Note: the PDK is modified. The flow below ran on IHP SG13G2 with a modified .lib file, in which the cells' delays, pin capacitances and power were randomly rescaled. The results are therefore not those of the original IHP SG13G2. The other PDK files (.lef, .gds, wire RC) are unchanged.

==> config.mk <==
export PLATFORM = ihp-sg13g2
export DESIGN_NAME = dmem_arbiter
export DESIGN_NICKNAME = d
export VERILOG_FILES = /design/src/rtl/dmem_arbiter.sv
export SDC_FILE = /design/constraint.sdc
export NUM_CORES = 1
export LEC_CHECK = 0
export BUFFER_PORTS_ARGS = -buffer_cell sg13g2_buf_4
export CAP_MARGIN = 20
export CORE_ASPECT_RATIO = 0.9
export CORE_MARGIN = 25
export CORE_UTILIZATION = 40
export DETAILED_ROUTE_END_ITERATION = 10
export LIB_FILES = /design/modified/sg13g2_stdcell_typ_1p20V_25C.lib
export PLACE_DENSITY_LB_ADDON = 0.12
export SLEW_MARGIN = 5
export SYNTH_ARGS = -nofsm -noshare
export SYNTH_HDL_FRONTEND = slang
export SYNTH_SLANG_ARGS = --single-unit
==> constraint.sdc <==
create_clock -name clk -period 1.21 [get_ports clk]
set_input_delay 0.0605 -clock clk [delete_from_list [all_inputs] [get_ports clk]]
set_output_delay 0.0605 -clock clk [all_outputs]
set_load 0.03 [all_outputs]
==> src/rtl/dmem_arbiter.sv <==
// dmem_arbiter: two-requester arbiter/sequencer in front of single-ported DATA_MEMORY.
// Port 0 = core load/store, port 1 = loader/debug. One request is latched, driven
// as a single access cycle, and load data is returned registered with an rvalid pulse.
// Optional feature: define DMEM_ARB_FIXED_PRIORITY_EN for fixed priority (port 0
// always wins a conflict); otherwise conflicts are resolved round-robin.
module dmem_arbiter #(
    parameter int ADDR_W     = 4,
    parameter int DATA_W     = 32,
    parameter int RD_LATENCY = 1
) (
    input  logic              clk,
    input  logic              reset,
    input  logic              req0,
    input  logic              req1,
    input  logic              we0,
    input  logic              we1,
    input  logic [ADDR_W-1:0] addr0,
    input  logic [ADDR_W-1:0] addr1,
    input  logic [DATA_W-1:0] wdata0,
    input  logic [DATA_W-1:0] wdata1,
    input  logic [2:0]        mtype0,
    input  logic [2:0]        mtype1,
    output logic              gnt0,
    output logic              gnt1,
    output logic              rvalid0,
    output logic              rvalid1,
    output logic [DATA_W-1:0] rdata,
    output logic              busy,
    output logic [ADDR_W-1:0] mem_address,
    output logic [DATA_W-1:0] mem_write_data,
    output logic              mem_write_enable,
    output logic              mem_read_enable,
    output logic [2:0]        mem_mem_type,
    input  logic [DATA_W-1:0] mem_read_data
);

    localparam logic [1:0] ST_IDLE   = 2'd0;
    localparam logic [1:0] ST_ACCESS = 2'd1;
    localparam logic [1:0] ST_WAIT   = 2'd2;
    localparam logic [1:0] ST_RESP   = 2'd3;

    // WAIT counts down from RD_LATENCY-1 to 0; unused when RD_LATENCY is 0.
    localparam logic [1:0] WAIT_INIT = (RD_LATENCY > 0) ? 2'(RD_LATENCY - 1) : 2'd0;

    logic [1:0]        state;
    logic [1:0]        wait_cnt;
    logic              lat_id;
    logic              lat_we;
    logic [ADDR_W-1:0] lat_addr;
    logic [DATA_W-1:0] lat_wdata;
    logic [2:0]        lat_mtype;
    logic              winner;
    logic              any_req;

    assign any_req = req0 | req1;

`ifndef DMEM_ARB_FIXED_PRIORITY_EN
    logic last_grant;

    // Round-robin history: remembers the port granted on each IDLE->ACCESS move
    always_ff @(posedge clk or negedge reset) begin
        if (!reset) begin
            last_grant <= 1'b1;
        end else if (state == ST_IDLE && any_req) begin
            last_grant <= winner;
        end
    end
`endif

    // Winner selection among the currently asserted requests
    always_comb begin
        winner = 1'b0;
        if (req0 && req1) begin
`ifdef DMEM_ARB_FIXED_PRIORITY_EN
            winner = 1'b0;
`else
            winner = ~last_grant;
`endif
        end else if (req1) begin
            winner = 1'b1;
        end
    end

    // Sequencer FSM and request latch
    always_ff @(posedge clk or negedge reset) begin
        if (!reset) begin
            state     <= ST_IDLE;
            wait_cnt  <= '0;
            lat_id    <= 1'b0;
            lat_we    <= 1'b0;
            lat_addr  <= '0;
            lat_wdata <= '0;
            lat_mtype <= '0;
        end else begin
            case (state)
                ST_IDLE: begin
                    if (any_req) begin
                        state     <= ST_ACCESS;
                        lat_id    <= winner;
                        lat_we    <= winner ? we1 : we0;
                        lat_addr  <= winner ? addr1 : addr0;
                        lat_wdata <= winner ? wdata1 : wdata0;
                        lat_mtype <= winner ? mtype1 : mtype0;
                    end
                end
                ST_ACCESS: begin
                    if (lat_we) begin
                        state <= ST_IDLE;
                    end else if (RD_LATENCY > 0) begin
                        state    <= ST_WAIT;
                        wait_cnt <= WAIT_INIT;
                    end else begin
                        state <= ST_RESP;
                    end
                end
                ST_WAIT: begin
                    if (wait_cnt == '0) begin
                        state <= ST_RESP;
                    end else begin
                        wait_cnt <= wait_cnt - 2'd1;
                    end
                end
                ST_RESP: begin
                    state <= ST_IDLE;
                end
                default: begin
                    state <= ST_IDLE;
                end
            endcase
        end
    end

    // Load data capture: end of ACCESS for zero latency, else end of last WAIT cycle
    always_ff @(posedge clk or negedge reset) begin
        if (!reset) begin
            rdata <= '0;
        end else if ((state == ST_ACCESS && !lat_we && RD_LATENCY == 0) ||
                     (state == ST_WAIT && wait_cnt == '0)) begin
            rdata <= mem_read_data;
        end
    end

    // Output decode from state and latched request only (no req-to-mem path)
    always_comb begin
        gnt0             = (state == ST_ACCESS) && !lat_id;
        gnt1             = (state == ST_ACCESS) &&  lat_id;
        rvalid0          = (state == ST_RESP)   && !lat_id;
        rvalid1          = (state == ST_RESP)   &&  lat_id;
        busy             = (state != ST_IDLE);
        mem_write_enable = (state == ST_ACCESS) &&  lat_we;
        mem_read_enable  = (state == ST_ACCESS) && !lat_we;
        mem_write_data   = mem_write_enable ? lat_wdata : '0;
        mem_address      = lat_addr;
        mem_mem_type     = lat_mtype;
    end

endmodule

==> ihp-sg13g2_excerpts/config.mk <==
# Some lines of ihp-sg13g2/config.mk
# A value set with ?= is a default, which the design's own settings replace.
export DONT_USE_CELLS += \
sg13g2_lgcp_1 \
sg13g2_sighold \
sg13g2_slgcp_1 \
sg13g2_dfrbp_2
export IO_PLACER_V ?= Metal2
export IO_PLACER_H ?= Metal3
export CORE_MARGIN ?= 17.5
export PLACE_DENSITY ?= 0.65
export MIN_ROUTING_LAYER    ?= Metal2
export MAX_ROUTING_LAYER    ?= Metal5
==> ihp-sg13g2_excerpts/tech.lef <==
# Some lines of ihp-sg13g2/lef/sg13g2_tech.lef
LAYER Metal2
  TYPE ROUTING ;
  DIRECTION VERTICAL ;
  PITCH 0.48 ;
  WIDTH 0.20 ;
END Metal2
LAYER Metal3
  TYPE ROUTING ;
  DIRECTION HORIZONTAL ;
  PITCH 0.42 ;
  WIDTH 0.20 ;
END Metal3
LAYER Metal4
  TYPE ROUTING ;
  DIRECTION VERTICAL ;
  PITCH 0.48 ;
  WIDTH 0.20 ;
END Metal4
LAYER Metal5
  TYPE ROUTING ;
  DIRECTION HORIZONTAL ;
  PITCH 0.42 ;
  WIDTH 0.20 ;
END Metal5
# Some lines of ihp-sg13g2/lef/sg13g2_stdcell.lef
SITE CoreSite
  CLASS CORE ;
  SIZE 0.48 BY 3.78 ;
END CoreSite
==> ihp-sg13g2_excerpts/setRC.tcl <==
# Some lines of ihp-sg13g2/setRC.tcl
# kohm/um and pF/um, for estimates until the routed wires are extracted.
set_layer_rc -layer Metal2 -resistance 2.53519E-03 -capacitance 1.69121E-04
set_layer_rc -layer Metal3 -resistance 1.54329E-03 -capacitance 1.82832E-04
set_layer_rc -layer Metal4 -resistance 6.31424E-04 -capacitance 1.66454E-04
set_layer_rc -layer Metal5 -resistance 6.84051E-04 -capacitance 8.57431E-05
set_wire_rc -signal -resistance 2.07259E-03 -capacitance 1.73072E-04
set_wire_rc -clock -resistance 2.48603E-03 -capacitance 1.44812E-04
==> ihp-sg13g2_excerpts/modified/cells.lib <==
/* Modified .lib (not the original IHP SG13G2 values) */
/* An excerpt, not the whole library; the values are the modified ones that the flow read. It holds,
   for a selection of cell families, the type with the most instances after synthesis of run 1. It
   also covers part of the worst setup path after synthesis of run 1. Some of that path's arcs have
   their delay table, with only the index points near the path's slews and loads. Of an arc's
   conditions, only those that set its delay on the path are kept. The other tables are samples, cut
   to their first index points. Everything else is left out. */
/* /design/modified/sg13g2_stdcell_typ_1p20V_25C.lib (modified) */
library (sg13g2_stdcell_typ_1p20V_25C) {
  delay_model : table_lookup;
  capacitive_load_unit (1,pf);
  leakage_power_unit : "1pW";
  time_unit : "1ns";
  voltage_unit : "1V";
  input_threshold_pct_fall : 50;
  input_threshold_pct_rise : 50;
  nom_voltage : 1.2;
  output_threshold_pct_fall : 50;
  output_threshold_pct_rise : 50;
  slew_lower_threshold_pct_fall : 20;
  slew_lower_threshold_pct_rise : 20;
  slew_upper_threshold_pct_fall : 80;
  slew_upper_threshold_pct_rise : 80;
  power_lut_template (POWER_7x7ds1) {
    variable_1 : input_transition_time;
    variable_2 : total_output_net_capacitance;
  }
  lu_table_template (TIMING_DELAY_7x7ds1) {
    variable_1 : input_net_transition;
    variable_2 : total_output_net_capacitance;
  }
  power_lut_template (passive_POWER_7x1ds1) {
    variable_1 : input_transition_time;
  }
  cell (sg13g2_and2_1) {
    area : 9.072;
    cell_leakage_power : 114.216;
    pin (X) {
      direction : "output";
      function : "(A*B)";
      timing () {
        related_pin : "A";
        timing_sense : positive_unate;
        timing_type : combinational;
        cell_rise (TIMING_DELAY_7x7ds1) {
          index_1 ("0.0186, 0.0966, 0.174");
          index_2 ("0.001, 0.0234, 0.039");
          values ( \
            "0.0755791, 0.153993, 0.203815", \
            "0.112275, 0.191799, 0.241534", \
            "0.136357, 0.216822, 0.266815" \
          );
        }
      }
    }
    pin (A) {
      direction : "input";
      capacitance : 0.0030765;
      rise_capacitance : 0.00307869;
      fall_capacitance : 0.0030743;
    }
    pin (B) {
      direction : "input";
      capacitance : 0.00306871;
      rise_capacitance : 0.00313329;
      fall_capacitance : 0.00300412;
    }
  }
  cell (sg13g2_buf_1) {
    area : 7.2576;
    cell_leakage_power : 79.4282;
    pin (X) {
      direction : "output";
      function : "A";
    }
    pin (A) {
      direction : "input";
      capacitance : 0.00289714;
      rise_capacitance : 0.00293469;
      fall_capacitance : 0.00285958;
    }
  }
  cell (sg13g2_buf_8) {
    area : 23.5872;
    pin (X) {
      direction : "output";
      function : "A";
      timing () {
        related_pin : "A";
        timing_sense : positive_unate;
        timing_type : combinational;
        cell_rise (TIMING_DELAY_7x7ds1) {
          index_1 ("0.174, 0.3294");
          index_2 ("0.001, 0.1872, 0.312");
          values ( \
            "0.0875242, 0.143749, 0.176031", \
            "0.113845, 0.173372, 0.205393" \
          );
        }
      }
    }
    pin (A) {
      direction : "input";
      capacitance : 0.0109642;
      rise_capacitance : 0.0111473;
      fall_capacitance : 0.0107811;
    }
  }
  cell (sg13g2_dfrbpq_1) {
    area : 48.9888;
    cell_leakage_power : 576.883;
    pin (Q) {
      direction : "output";
      function : "IQ";
      timing () {
        related_pin : "CLK";
        timing_sense : non_unate;
        timing_type : rising_edge;
        cell_fall (TIMING_DELAY_7x7ds1) {
          index_1 ("0.0186, 0.0966, 0.174");
          index_2 ("0.001, 0.0234");
          values ( \
            "0.178971, 0.242577", \
            "0.222597, 0.286349", \
            "0.251925, 0.315644" \
          );
        }
      }
    }
    pin (CLK) {
      direction : "input";
      capacitance : 0.00299125;
      rise_capacitance : 0.0032069;
      fall_capacitance : 0.00273967;
      internal_power () {
        rise_power (passive_POWER_7x1ds1) {
          index_1 ("0.0186, 0.0966");
          values ( \
            "0.0100526, 0.00970106" \
          );
        }
      }
    }
    pin (D) {
      direction : "input";
      capacitance : 0.00153319;
      rise_capacitance : 0.00152229;
      fall_capacitance : 0.0015441;
    }
    pin (RESET_B) {
      direction : "input";
      capacitance : 0.00549359;
      rise_capacitance : 0.00550432;
      fall_capacitance : 0.00548465;
    }
    ff (IQ,IQN) {
      clear : "RESET_B'";
      clocked_on : "CLK";
      next_state : "D";
    }
  }
  cell (sg13g2_inv_1) {
    area : 5.4432;
    cell_leakage_power : 37.8019;
    pin (Y) {
      direction : "output";
      function : "!(A)";
      timing () {
        related_pin : "A";
        timing_sense : negative_unate;
        timing_type : combinational;
        cell_rise (TIMING_DELAY_7x7ds1) {
          index_1 ("0.0186, 0.0966, 0.174");
          index_2 ("0.001, 0.0234, 0.039");
          values ( \
            "0.0154235, 0.0636727, 0.0961028", \
            "0.0298751, 0.0955342, 0.129256", \
            "0.0370945, 0.120773, 0.158428" \
          );
        }
      }
    }
    pin (A) {
      direction : "input";
      capacitance : 0.00272408;
      rise_capacitance : 0.00277324;
      fall_capacitance : 0.00267492;
    }
  }
  cell (sg13g2_mux2_1) {
    area : 18.144;
    cell_leakage_power : 155.194;
    pin (X) {
      direction : "output";
      function : "(!S*A0)+(S*A1)";
      timing () {
        related_pin : "S";
        timing_sense : negative_unate;
        timing_type : combinational;
        when : "(A0 * !A1)";
        cell_fall (TIMING_DELAY_7x7ds1) {
          index_1 ("0.0186, 0.0966");
          index_2 ("0.001, 0.0234");
          values ( \
            "0.12336, 0.182169", \
            "0.153073, 0.211817" \
          );
        }
      }
      internal_power () {
        related_pin : "S";
        rise_power (POWER_7x7ds1) {
          index_1 ("0.0186, 0.0966");
          index_2 ("0.001, 0.0234");
          values ( \
            "0.00644451, 0.00671473", \
            "0.00637966, 0.00663618" \
          );
        }
      }
    }
    pin (A0) {
      direction : "input";
      capacitance : 0.00247469;
      rise_capacitance : 0.00251248;
      fall_capacitance : 0.00243689;
    }
    pin (A1) {
      direction : "input";
      capacitance : 0.0025673;
      rise_capacitance : 0.00260494;
      fall_capacitance : 0.00252966;
    }
    pin (S) {
      direction : "input";
      capacitance : 0.00449478;
      rise_capacitance : 0.00453597;
      fall_capacitance : 0.00445359;
    }
  }
  cell (sg13g2_nand2b_2) {
    area : 14.5152;
    pin (Y) {
      direction : "output";
      function : "!(!A_N*B)";
      timing () {
        related_pin : "A_N";
        timing_sense : positive_unate;
        timing_type : combinational;
        cell_fall (TIMING_DELAY_7x7ds1) {
          index_1 ("0.0186, 0.0966");
          index_2 ("0.001, 0.0468");
          values ( \
            "0.068213, 0.152469", \
            "0.0991335, 0.183571" \
          );
        }
      }
    }
    pin (A_N) {
      direction : "input";
      capacitance : 0.00235366;
      rise_capacitance : 0.00238834;
      fall_capacitance : 0.00231899;
    }
    pin (B) {
      direction : "input";
      capacitance : 0.00600876;
      rise_capacitance : 0.00610797;
      fall_capacitance : 0.00590955;
    }
  }
  cell (sg13g2_nand4_1) {
    area : 10.8864;
    cell_leakage_power : 76.0046;
    pin (Y) {
      direction : "output";
      function : "!(A*B*C*D)";
      internal_power () {
        related_pin : "D";
        rise_power (POWER_7x7ds1) {
          index_1 ("0.0186, 0.0966");
          index_2 ("0.001, 0.0234, 0.039");
          values ( \
            "0.00168776, 0.00166065, 0.00165872", \
            "0.00154155, 0.00160049, 0.00156362" \
          );
        }
      }
    }
    pin (A) {
      direction : "input";
      capacitance : 0.003072;
      rise_capacitance : 0.00310564;
      fall_capacitance : 0.00303835;
    }
    pin (B) {
      direction : "input";
      capacitance : 0.00322106;
      rise_capacitance : 0.00332447;
      fall_capacitance : 0.00311765;
    }
    pin (C) {
      direction : "input";
      capacitance : 0.0032411;
      rise_capacitance : 0.00335811;
      fall_capacitance : 0.0031241;
    }
    pin (D) {
      direction : "input";
      capacitance : 0.00320929;
      rise_capacitance : 0.00333976;
      fall_capacitance : 0.00307884;
    }
  }
  cell (sg13g2_nor2_1) {
    area : 7.2576;
    cell_leakage_power : 80.4358;
    pin (Y) {
      direction : "output";
      function : "!(A+B)";
    }
    pin (A) {
      direction : "input";
      capacitance : 0.0035576;
      rise_capacitance : 0.00352425;
      fall_capacitance : 0.00359094;
    }
    pin (B) {
      direction : "input";
      capacitance : 0.0034153;
      rise_capacitance : 0.00350154;
      fall_capacitance : 0.00332905;
    }
  }
  cell (sg13g2_nor3_2) {
    area : 16.3296;
    pin (Y) {
      direction : "output";
      function : "!(A+B+C)";
      timing () {
        related_pin : "C";
        timing_sense : negative_unate;
        timing_type : combinational;
        cell_rise (TIMING_DELAY_7x7ds1) {
          index_1 ("0.0186, 0.0966");
          index_2 ("0.001, 0.0468, 0.078");
          values ( \
            "0.0472239, 0.258597, 0.398574", \
            "0.0709179, 0.288496, 0.429205" \
          );
        }
      }
    }
    pin (A) {
      direction : "input";
      capacitance : 0.00673884;
      rise_capacitance : 0.00666187;
      fall_capacitance : 0.0068158;
    }
    pin (B) {
      direction : "input";
      capacitance : 0.00672961;
      rise_capacitance : 0.00672768;
      fall_capacitance : 0.00673152;
    }
    pin (C) {
      direction : "input";
      capacitance : 0.00651906;
      rise_capacitance : 0.00671949;
      fall_capacitance : 0.00631863;
    }
  }
  cell (sg13g2_o21ai_1) {
    area : 9.072;
    cell_leakage_power : 117.775;
    pin (Y) {
      direction : "output";
      function : "!((A1+A2)*B1)";
      timing () {
        related_pin : "A1";
        timing_sense : negative_unate;
        timing_type : combinational;
        cell_rise (TIMING_DELAY_7x7ds1) {
          index_1 ("0.0186, 0.0966, 0.174");
          index_2 ("0.001, 0.0234, 0.039");
          values ( \
            "0.0802098, 0.268352, 0.397181", \
            "0.114418, 0.307238, 0.436406", \
            "0.136661, 0.340518, 0.470159" \
          );
        }
      }
    }
    pin (A1) {
      direction : "input";
      capacitance : 0.00316926;
      rise_capacitance : 0.00325633;
      fall_capacitance : 0.00308218;
    }
    pin (A2) {
      direction : "input";
      capacitance : 0.00314016;
      rise_capacitance : 0.00331589;
      fall_capacitance : 0.00296444;
    }
    pin (B1) {
      direction : "input";
      capacitance : 0.00301705;
      rise_capacitance : 0.00310164;
      fall_capacitance : 0.00293246;
    }
  }
  cell (sg13g2_or2_2) {
    area : 10.8864;
    cell_leakage_power : 99.1902;
    pin (X) {
      direction : "output";
      function : "(A+B)";
      timing () {
        related_pin : "A";
        timing_sense : positive_unate;
        timing_type : combinational;
        cell_rise (TIMING_DELAY_7x7ds1) {
          index_1 ("0.0186, 0.0966, 0.174");
          index_2 ("0.001, 0.0468");
          values ( \
            "0.0832217, 0.172734", \
            "0.135153, 0.225625", \
            "0.170628, 0.263779" \
          );
        }
      }
    }
    pin (A) {
      direction : "input";
      capacitance : 0.00321748;
      rise_capacitance : 0.00320212;
      fall_capacitance : 0.00323284;
    }
    pin (B) {
      direction : "input";
      capacitance : 0.00299156;
      rise_capacitance : 0.0030602;
      fall_capacitance : 0.0029229;
    }
  }
}
Results with the modified .lib:
* Yosys cells after proc, flatten, opt, wreduce, memory -nomap -nowiden *
Index checks and enable logic that the tools add are counted.

storage, ports and cells
  input port bits = 116
  bits in registers = 78
  word-level logic and storage cells = 51
  output and inout bits = 78

operators by class
  bitwise logic cells = 2
  mux-type cells = 14
  equal/unequal tests = 7
  $add $sub $neg = 1
  reduce and logical (&&, ||, !) cells = 18

operators by type and width
  cell                                                  number
  two-way mux 32 bit                                    2
  two-way mux 2 bit                                     5
  logical AND 1 bit                                     9
  inequality test 2 bit (second input constant)         4
  case mux 2 bit (4 select lines)                       1
  equality test 2 bit (second input constant)           2
  zero test 2 bit                                       2
  two-way mux 4 bit                                     1
  case mux 2 bit (2 select lines)                       1
  AND reduction 2 bit                                   2
  nonzero test 2 bit                                    2
  two-way mux 1 bit                                     3
  two-way mux 3 bit                                     1
  AND reduction 3 bit                                   1
  equality test 2 x 1 -> 1 bit (second input constant)  1
  zero test 1 bit                                       2
  subtractor 2 x 1 -> 2 bit (second input constant)     1
  inverter 1 bit                                        1
  OR 1 bit                                              1

* Longest topological paths before layout *
Gate-level depths: netlist of run 1.

  depth in word-level cells = 3
  gate-level depth with buffers = 5
  depth with buffers taken out = 4

* Worst setup path after synthesis of run 1 *
No wires, ideal clock.

  path type = register to register
  start point = reg state[0]
  end point = reg rdata[0]
  cell stages (with the launch flop) = 5
  buffers on the path = 1
  clock period less this slack = 973 ps
  library setup time = 141 ps
  setup slack = 237 ps
  arrival time = 832 ps
  required time = 1069 ps
  cells stage by stage = dfrbpq_1 -> nand2b_2 -> nor3_2 -> buf_8 -> mux2_1

on the way
  cells in the longest elaborated chain, start to end = 2

ends and longest elaborated chain
  what                      RTL line  text
  start: declaration        45        logic [1:0] state;
  start signal: assignment  87        state <= ST_IDLE;
  start signal: assignment  98        state <= ST_ACCESS;
  start signal: assignment  108       state <= ST_IDLE;
  equality test 2 bit       138       (state == ST_WAIT && wait_cnt == '0)) begin
  logical AND 1 bit         138
  end signal: assignment    139       rdata <= mem_read_data;
  end: declaration          27        output logic [DATA_W-1:0] rdata,

No other way between the ends.
A chain may end at the register's enable or synchronous reset.

* Final worst setup path of run 1 *
  start point = reg state[0]
  end point = reg lat_we

on the way
  cells in the longest elaborated chain, start to end = 2

ends and longest elaborated chain
  what                                  RTL line  text
  zero test 2 bit                       95        case (state)
  AND reduction 2 bit (no source line)  --
  end signal: assignment                100       lat_we <= winner ? we1 : we0;
  end: declaration                      48        logic lat_we;

No other way between the ends.

* The excerpt's cells in the synthesized netlist of run 1 *
instances and area
  library cell                  number  area (um2)
  nand4_1                       80      870.9
  dfrbpq_1                      78      3821.1
  o21ai_1                       45      408.2
  buf_1                         33      239.5
  and2_1                        32      290.3
  mux2_1                        30      544.3
  nor2_1                        10      72.6
  inv_1                         5       27.2
  buf_8                         3       70.8
  nor3_2                        1       16.3
  nand2b_2                      1       14.5
  or2_2                         1       10.9
  types not in the excerpt (6)  52      493.5
  total                         371     6880.2

* Worst setup path after synthesis of run 1, arc by arc *
No wires, ideal clock.

launch
  path type = register to register
  launch clock arrival = 0.0000 ns

arc by arc
  library cell  timing arc  transitions  input transition (ns)  load (pF)  cell delay (ns)  arrival at the output (ns)
  dfrbpq_1      CLK->Q      rise->fall   0.0000                 0.0121     0.2000           0.2000
  nand2b_2      A_N->Y      fall->fall   0.0536                 0.0146     0.1071           0.3070
  nor3_2        C->Y        fall->rise   0.0531                 0.0457     0.2667           0.5737
  buf_8         A->X        rise->rise   0.3215                 0.0454     0.1266           0.7004
  mux2_1        S->X        rise->fall   0.0359                 0.0015     0.1314           0.8317

end of the path
  arrival time = 0.8317 ns
  required time = 1.0692 ns
  setup slack = 0.2374 ns

Results with the modified .lib:
==> results_dict.tcl, run 1 <==
set metrics [dict create \
    outcome "finished with violations" \
    violations "fanout limit" \
    htree_levels 4 \
    multi_input_area_sq_um 2710 \
    grt_pass1_wl_microns 34900 \
    vias 4382 \
    portBuffers 193 \
    yosys.area.top_type "dfrbpq_1" \
    p_leak_nw 275 \
    drt_first_pass_iters 4 \
    utilization_pct 74.0 \
    hp-start "req0" \
    ys_ff_latch 78 \
    drt_iter0_drc 305 \
    arrival_ns 1.27 \
    antenna_cells 0 \
    share_seq_of_total_power_pct 46.9 \
    ys_seq_area_share_pct 55.5 \
    drv_slew 0 \
    fin_crit_ns 1.14 \
    dieWidth_microns 188 \
    antenna_left 0 \
    p_clk_share_pct 13.6 \
    yosysMostFrequentCell "nand4_1" \
    dominantRegCellSynth "dfrbpq_1" \
    worstMarginPinSlew_ns 0.271 \
    yosys_warnings 1 \
    crit_required_ns 1.34 \
    setup_viol 0 \
    final_cell_count_no_fill 745 \
    dpl.hpwl_microns 16800 \
    clock-sinks 78 \
    grt_max_degree 17 \
    fin_crit_sh_pct 94.2 \
    hold_viol 0 \
    path_clk_slew_ns 0.03 \
    num_tap_cells 0 \
    setup_slack_ns 0.0705 \
    start_util_pct 41.3 \
    antenna_found_initial 0 \
    total_power_w 0.0111 \
    grt_pass1_vias 4683 \
    r2r_cells 5 \
    clockBufferDepth 2 \
    numCtsBuffers 17 \
    whs_endpoint "lat_wdata[6]" \
    r2r_slack_ns 0.07 \
    max_freq_mhz 878 \
    p_switching_w 0.00387 \
    cts_tree "done" \
    synth.area.top_cells "dfrbpq_1 (56%), nand4_1 (13%), mux2_1 (7.9%), o21ai_1 (5.9%), nand3_1 (5.5%)" \
    regToRegStartpoint "state[0]" \
    die_area_sq_um 32800 \
    min_path_type "in2reg" \
    synth_top_area_share_pct 55.5 \
    drc 0 \
    viasPerCell 5.88 \
    drv_cap 0 \
    synthTopCellsByCount "nand4_1 (80), dfrbpq_1 (78), o21ai_1 (45)" \
    worst_ir_drop_vdd_mv 8.16 \
    max_stage_delay_ns 0.28 \
    crit_slowest_cell "dlygate4sd3_1" \
    skew_ns 0.00922 \
    cts-root-buf "buf_4" \
    swShare_pct 34.7 \
    wl_per_cell_microns 31.0 \
    powerDensity_nw_per_um2 903 \
    io_pins 194 \
    end_kind "flip-flop" \
    rows 32 \
    wirelength_microns 23100 \
    netlist_instances 371 \
    cp_max_fo 7 \
    fillers 661 \
    die_h_microns 174 \
    nNetsFinal 861 \
    fin_area_sq_um 12300 \
    gr-usage-all-layers_pct 9.36 \
    ys_types 18 \
    max_slew_margin_pct 89.2 \
    dp_cells 608 \
    comb_power_share_pct 39.5 \
    hold_depth 4 \
    placed_cell_area_sq_um 9970 \
    crit_chain "nor2_1 -> inv_1 -> o21ai_1 -> nand3_1 -> dlygate4sd3_1" \
    cp-start-kind "flip-flop" \
    worstSetupPathType "reg2reg" \
    pre_cts_slack_ns 0.148 \
    synth_area_sq_um 6880 \
    syn_area_per_cell_sq_um 18.5 \
    place.gp.congestion 0.570 \
    overflow 0 \
    drive_gt1_share_pct 31.4 \
    r2r_end "lat_we" \
    clock_latency_ns 0.26 \
    areaGrowthSynthToFinish_pct 79.2 \
    core-area_sq_um 16700 \
    drv_fanout 1 \
    p_int_w 0.00727 \
    syn_nets 487 \
    register_area_sq_um 3820 \
]
## flip-flops by register name (all words and copies together) (netlist names)
signal,flops
lat_wdata,32
last_grant,1
state,2
wait_cnt,2
rdata,32
lat_id,1
mem_address,4
mem_mem_type,3
lat_we,1
## kinds of logic after synthesis
group                  after synthesis  synth area share [%]
and+or+nand+nor                    172                  24.7
DFF                                 78                  55.5
muxes                               32                  8.49
buffers and inverters               44                  5.30
AOI/OAI and AO/OA                   45                  5.93
## how the worst max path moves through the flow
stage / endpoint / slack [ns] / cells past startpoint / startpoint
6_report: lat_we / 0.07 / 5 / state[0]
5_1_grt: mem_write_data[29] / -0.01 / 6 / state[1]
4_1_cts: mem_write_data[20] / 0.01 / 6 / state[1]
3_5_place_dp: rdata[27] / 0.15 / 4 / state[0]
3_3_place_gp: mem_write_data[21] / 0.21 / 6 / state[1]
2_1_floorplan: rdata[0] / 0.24 / 4 / state[0]
## area by class of cell
cell class / instances / area share (%)
repair buffers: 394 / 43.5
flip-flops and latches: 78 / 31.0
multi-input cells: 249 / 21.9
clock buffers: 19 / 3.32
inverters: 5 / 0.221
## per-layer routing
layer / share of wire [%] / vias up / routed length, microns / track usage (%)
Metal1: - / 2195 / - / -
Metal4: 3.0 / 2 / 685 / 0.335
Metal5: 0.0087 / - / 2 / 0
Metal2: 53 / 2058 / 12200 / 23.3
Metal3: 44 / 127 / 10200 / 14.8
## cell usage in the layout (no fill, tap or decap)
master and instances:
and2_2 1, nand3_1 42, or2_2 1, buf_1 74, nand2b_1 1, buf_2 11, o21ai_1 45, nand2b_2 2
dfrbpq_2 1, buf_4 195, buf_8 19, nand4_1 80, inv_1 5, nor3_2 1, nor2_1 9, mux2_2 2
dlygate4sd3_1 114, nand2_1 2, nor2_2 1, and2_1 31, nand3b_1 1, dfrbpq_1 77, mux2_1 30
## power groups by stage
stage	clock, W	combinational (W)	sequential, W
global route	0.00166	0.00476	0.00533
global placement	0	0.00399	0.00522
CTS	0.00155	0.00430	0.00522
finish	0.00152	0.00439	0.00522
detailed placement	0	0.00405	0.00524
floorplan	0	0.00185	0.00566
## critical path, delay by kind of cell (launching register included)
family	cells	cell delay (ns)
DFF	1	0.24
AOI/OAI and AO/OA	1	0.14
buffers and inverters	2	0.40
and+or+nand+nor	2	0.24
## per-stage QoR
stage	setup TNS [ns]	hold WS, ns
after floorplan	0	0.167
after detailed placement	0	0.227
final	0	0.0798
after global routing	-0.0361	0.0795
after CTS	0	0.0624
after global placement	0	0.224
## what timing repair did
| item | CTS | global route |
|---|---|---|
| hold buffers | 114 | 0 |
| pin swaps | 0 | 1 |
| setup buffers | 1 | 4 |
| endpoints found under the hold margin | 76 | 0 |
| cloned | 0 | 0 |
| setup endpoints to repair | 24 | 24 |
| gates resized for setup | 4 | 10 |
No activity file was read; power rests on OpenSTA's default activity.
==> inputs of run 2 (changes only) <==
ABC_AREA = 1   (was default)
ABC_CLOCK_PERIOD_IN_PS = 1210   (was default)
CORE_ASPECT_RATIO = 1.4   (was 0.9)
Results with the modified .lib:
==> run 2 against run 1 <==
Net effect: the run still ends with fanout limit unresolved; design area decreased by 6.9%; first-iteration DRC count decreased by 58%; count of clock-buffer cells in the layout stayed put; largest cell class is now registers; highest routed layer is now Metal4.
==> results_dict.tcl, run 2 <==
set metrics [dict create \
    fin_crit_sh_pct 91.4 \
    outcome "finished with violations" \
    syn_nets 637 \
    yosys.area.top_type "dfrbpq_1" \
    worst_ir_drop_vdd_mv 14.1 \
    powerDensity_nw_per_um2 1010 \
    place.gp.congestion 0.559 \
    rows 42 \
    portBuffers 193 \
    synth_area_sq_um 7470 \
    clock_latency_ns 0.24 \
    final_cell_count_no_fill 793 \
    fin_crit_ns 1.11 \
    dpl.hpwl_microns 16900 \
    fillers 984 \
    yosysMostFrequentCell "nand2_1" \
    violations "fanout limit" \
    drv_cap 0 \
    drc 0 \
    nNetsFinal 909 \
    drv_fanout 1 \
    worstSetupPathType "reg2out" \
    cts_resized 0 \
    cts_tree "done" \
    areaGrowthSynthToFinish_pct 53.7 \
    wl_per_cell_microns 25.9 \
    antenna_cells 0 \
    final_common_cell "nand2_1" \
    hold_viol 0 \
    drt_iter0_drc 129 \
    rsz0062_at_grt "no" \
    dieWidth_microns 166 \
    arrival_ns 1.05 \
    worstMarginPinSlew_ns 0.180 \
    skew_ns 0.00439 \
    antenna_left 0 \
    core-area_sq_um 18200 \
    htree_levels 4 \
    whs_endpoint "rdata[4]" \
    start_util_pct 41.0 \
    cp_max_fo 8 \
    ys_types 17 \
    syn_area_per_cell_sq_um 14.3 \
    r2r_cells 7 \
    antenna_found_initial 0 \
    drv_slew 0 \
    setup-tns-final_ns 0 \
    max_freq_mhz 904 \
    p_leak_nw 325 \
    synth.area.top_cells "dfrbpq_1 (51%), nand2_1 (23%), nand3_1 (5.8%), nor2b_1 (3.9%), o21ai_1 (3.9%)" \
    die_h_microns 212 \
    cp-start-kind "flip-flop" \
    netlist_instances 521 \
    max_slew_margin_pct 92.8 \
    ys_ff_latch 78 \
    cts-root-buf "buf_8" \
    drive_gt1_share_pct 28.8 \
    die_area_sq_um 35000 \
    wirelength_microns 20500 \
    hp-start "mem_read_data[4]" \
    viasPerCell 5.04 \
    synth_top_area_share_pct 51.1 \
    gr-usage-all-layers_pct 8.06 \
    num_tap_cells 0 \
    regToRegStartpoint "state[0]" \
    r2r_end "lat_wdata[13]" \
    setup_viol 0 \
    clock-sinks 78 \
    dominantRegCellSynth "dfrbpq_1" \
    grt_pass1_vias 4433 \
    ys_seq_area_share_pct 51.1 \
    vias 4000 \
    utilization_pct 63.1 \
    drt_first_pass_iters 4 \
    dp_cells 745 \
    numCtsBuffers 17 \
    crit_required_ns 1.15 \
    clockBufferDepth 2 \
    grt_max_degree 17 \
    r2r_slack_ns 0.19 \
    io_pins 194 \
    synthTopCellsByCount "nand2_1 (239), dfrbpq_1 (78), nand3_1 (48)" \
    min_path_type "in2reg" \
    overflow 0 \
    yosys_warnings 1 \
    end_kind "output port" \
    grt_pass1_wl_microns 31000 \
    path_clk_slew_ns 0.02 \
    hold_depth 3 \
    layout_common_cells "nand2_1 (239), buf_4 (194), dfrbpq_1 (78), buf_1 (57), nand3_1 (48)" \
]
==> run 2: where the power goes <==
group          switching, W  internal [W]
Combinational       0.00249       0.00144
Clock              0.000935       0.00150
Sequential         0.000489       0.00474
Total               0.00392       0.00767
==> run 2: cell families after synthesis <==
family / synth area share (%)
flops: 51.1
compound gates: 3.89
simple gates: 34.6
buf+inv: 10.4
==> run 2: worst max-delay path by stage <==
stage                        start                 end  slack (ns)  depth (start not counted)
final                     state[0]  mem_write_data[23]        0.10                          5
after floorplan           state[0]   mem_write_data[0]        0.40                          4
after detailed placement  state[0]  mem_write_data[19]        0.17                          4
after global placement    state[0]  mem_write_data[19]        0.22                          4
after CTS                 state[0]  mem_write_data[19]         0.1                          5
after global routing      state[0]  mem_write_data[19]        0.02                          5
==> run 2: worst max-delay path, stage by stage, from the launching register on <==
cell	delay, ns
dfrbpq_1	0.30
nand3_1	0.11
buf_4	0.09
buf_1	0.11
nor2b_1	0.11
buf_4	0.10
==> run 2: final cells by class <==
type                            count  area (sq um)  share of cell area, %
Sequential cell                    78          3820                   33.3
Timing Repair Buffer              285          3740                   32.6
Multi-Input combinational cell    364          2870                   25.0
Clock buffer                       19           767                   6.68
Inverter                           47           281                   2.45
==> run 2: layer usage <==
layer	vias up	GRT usage [%]	wire length, microns
Metal1	2203	-	-
Metal2	1757	19.2	10500
Metal3	40	13.5	9800
Metal4	0	0	181
Metal5	-	0	0
==> run 2: timing repair <==
item                       in CTS  in global routing
hold buffers                   27                  1
setup buffers                   1                  0
hold endpoints to repair       27                  3
setup endpoints to repair      30                  0
==> run 2: metrics by stage <==
stage / worst slack, ns / area, sq um / power [W] / hold slack (ns)
2_1_floorplan: 0.398 / 7470 / 0.00770 / 0.173
3_3_place_gp: 0.221 / 10200 / 0.00901 / 0.227
3_5_place_dp: 0.166 / 10200 / 0.00913 / 0.234
4_1_cts: 0.0959 / 11500 / 0.0117 / 0.000337
5_1_grt: 0.0152 / 11500 / 0.0122 / 0.0114
6_report: 0.104 / 11500 / 0.0116 / 0.0125
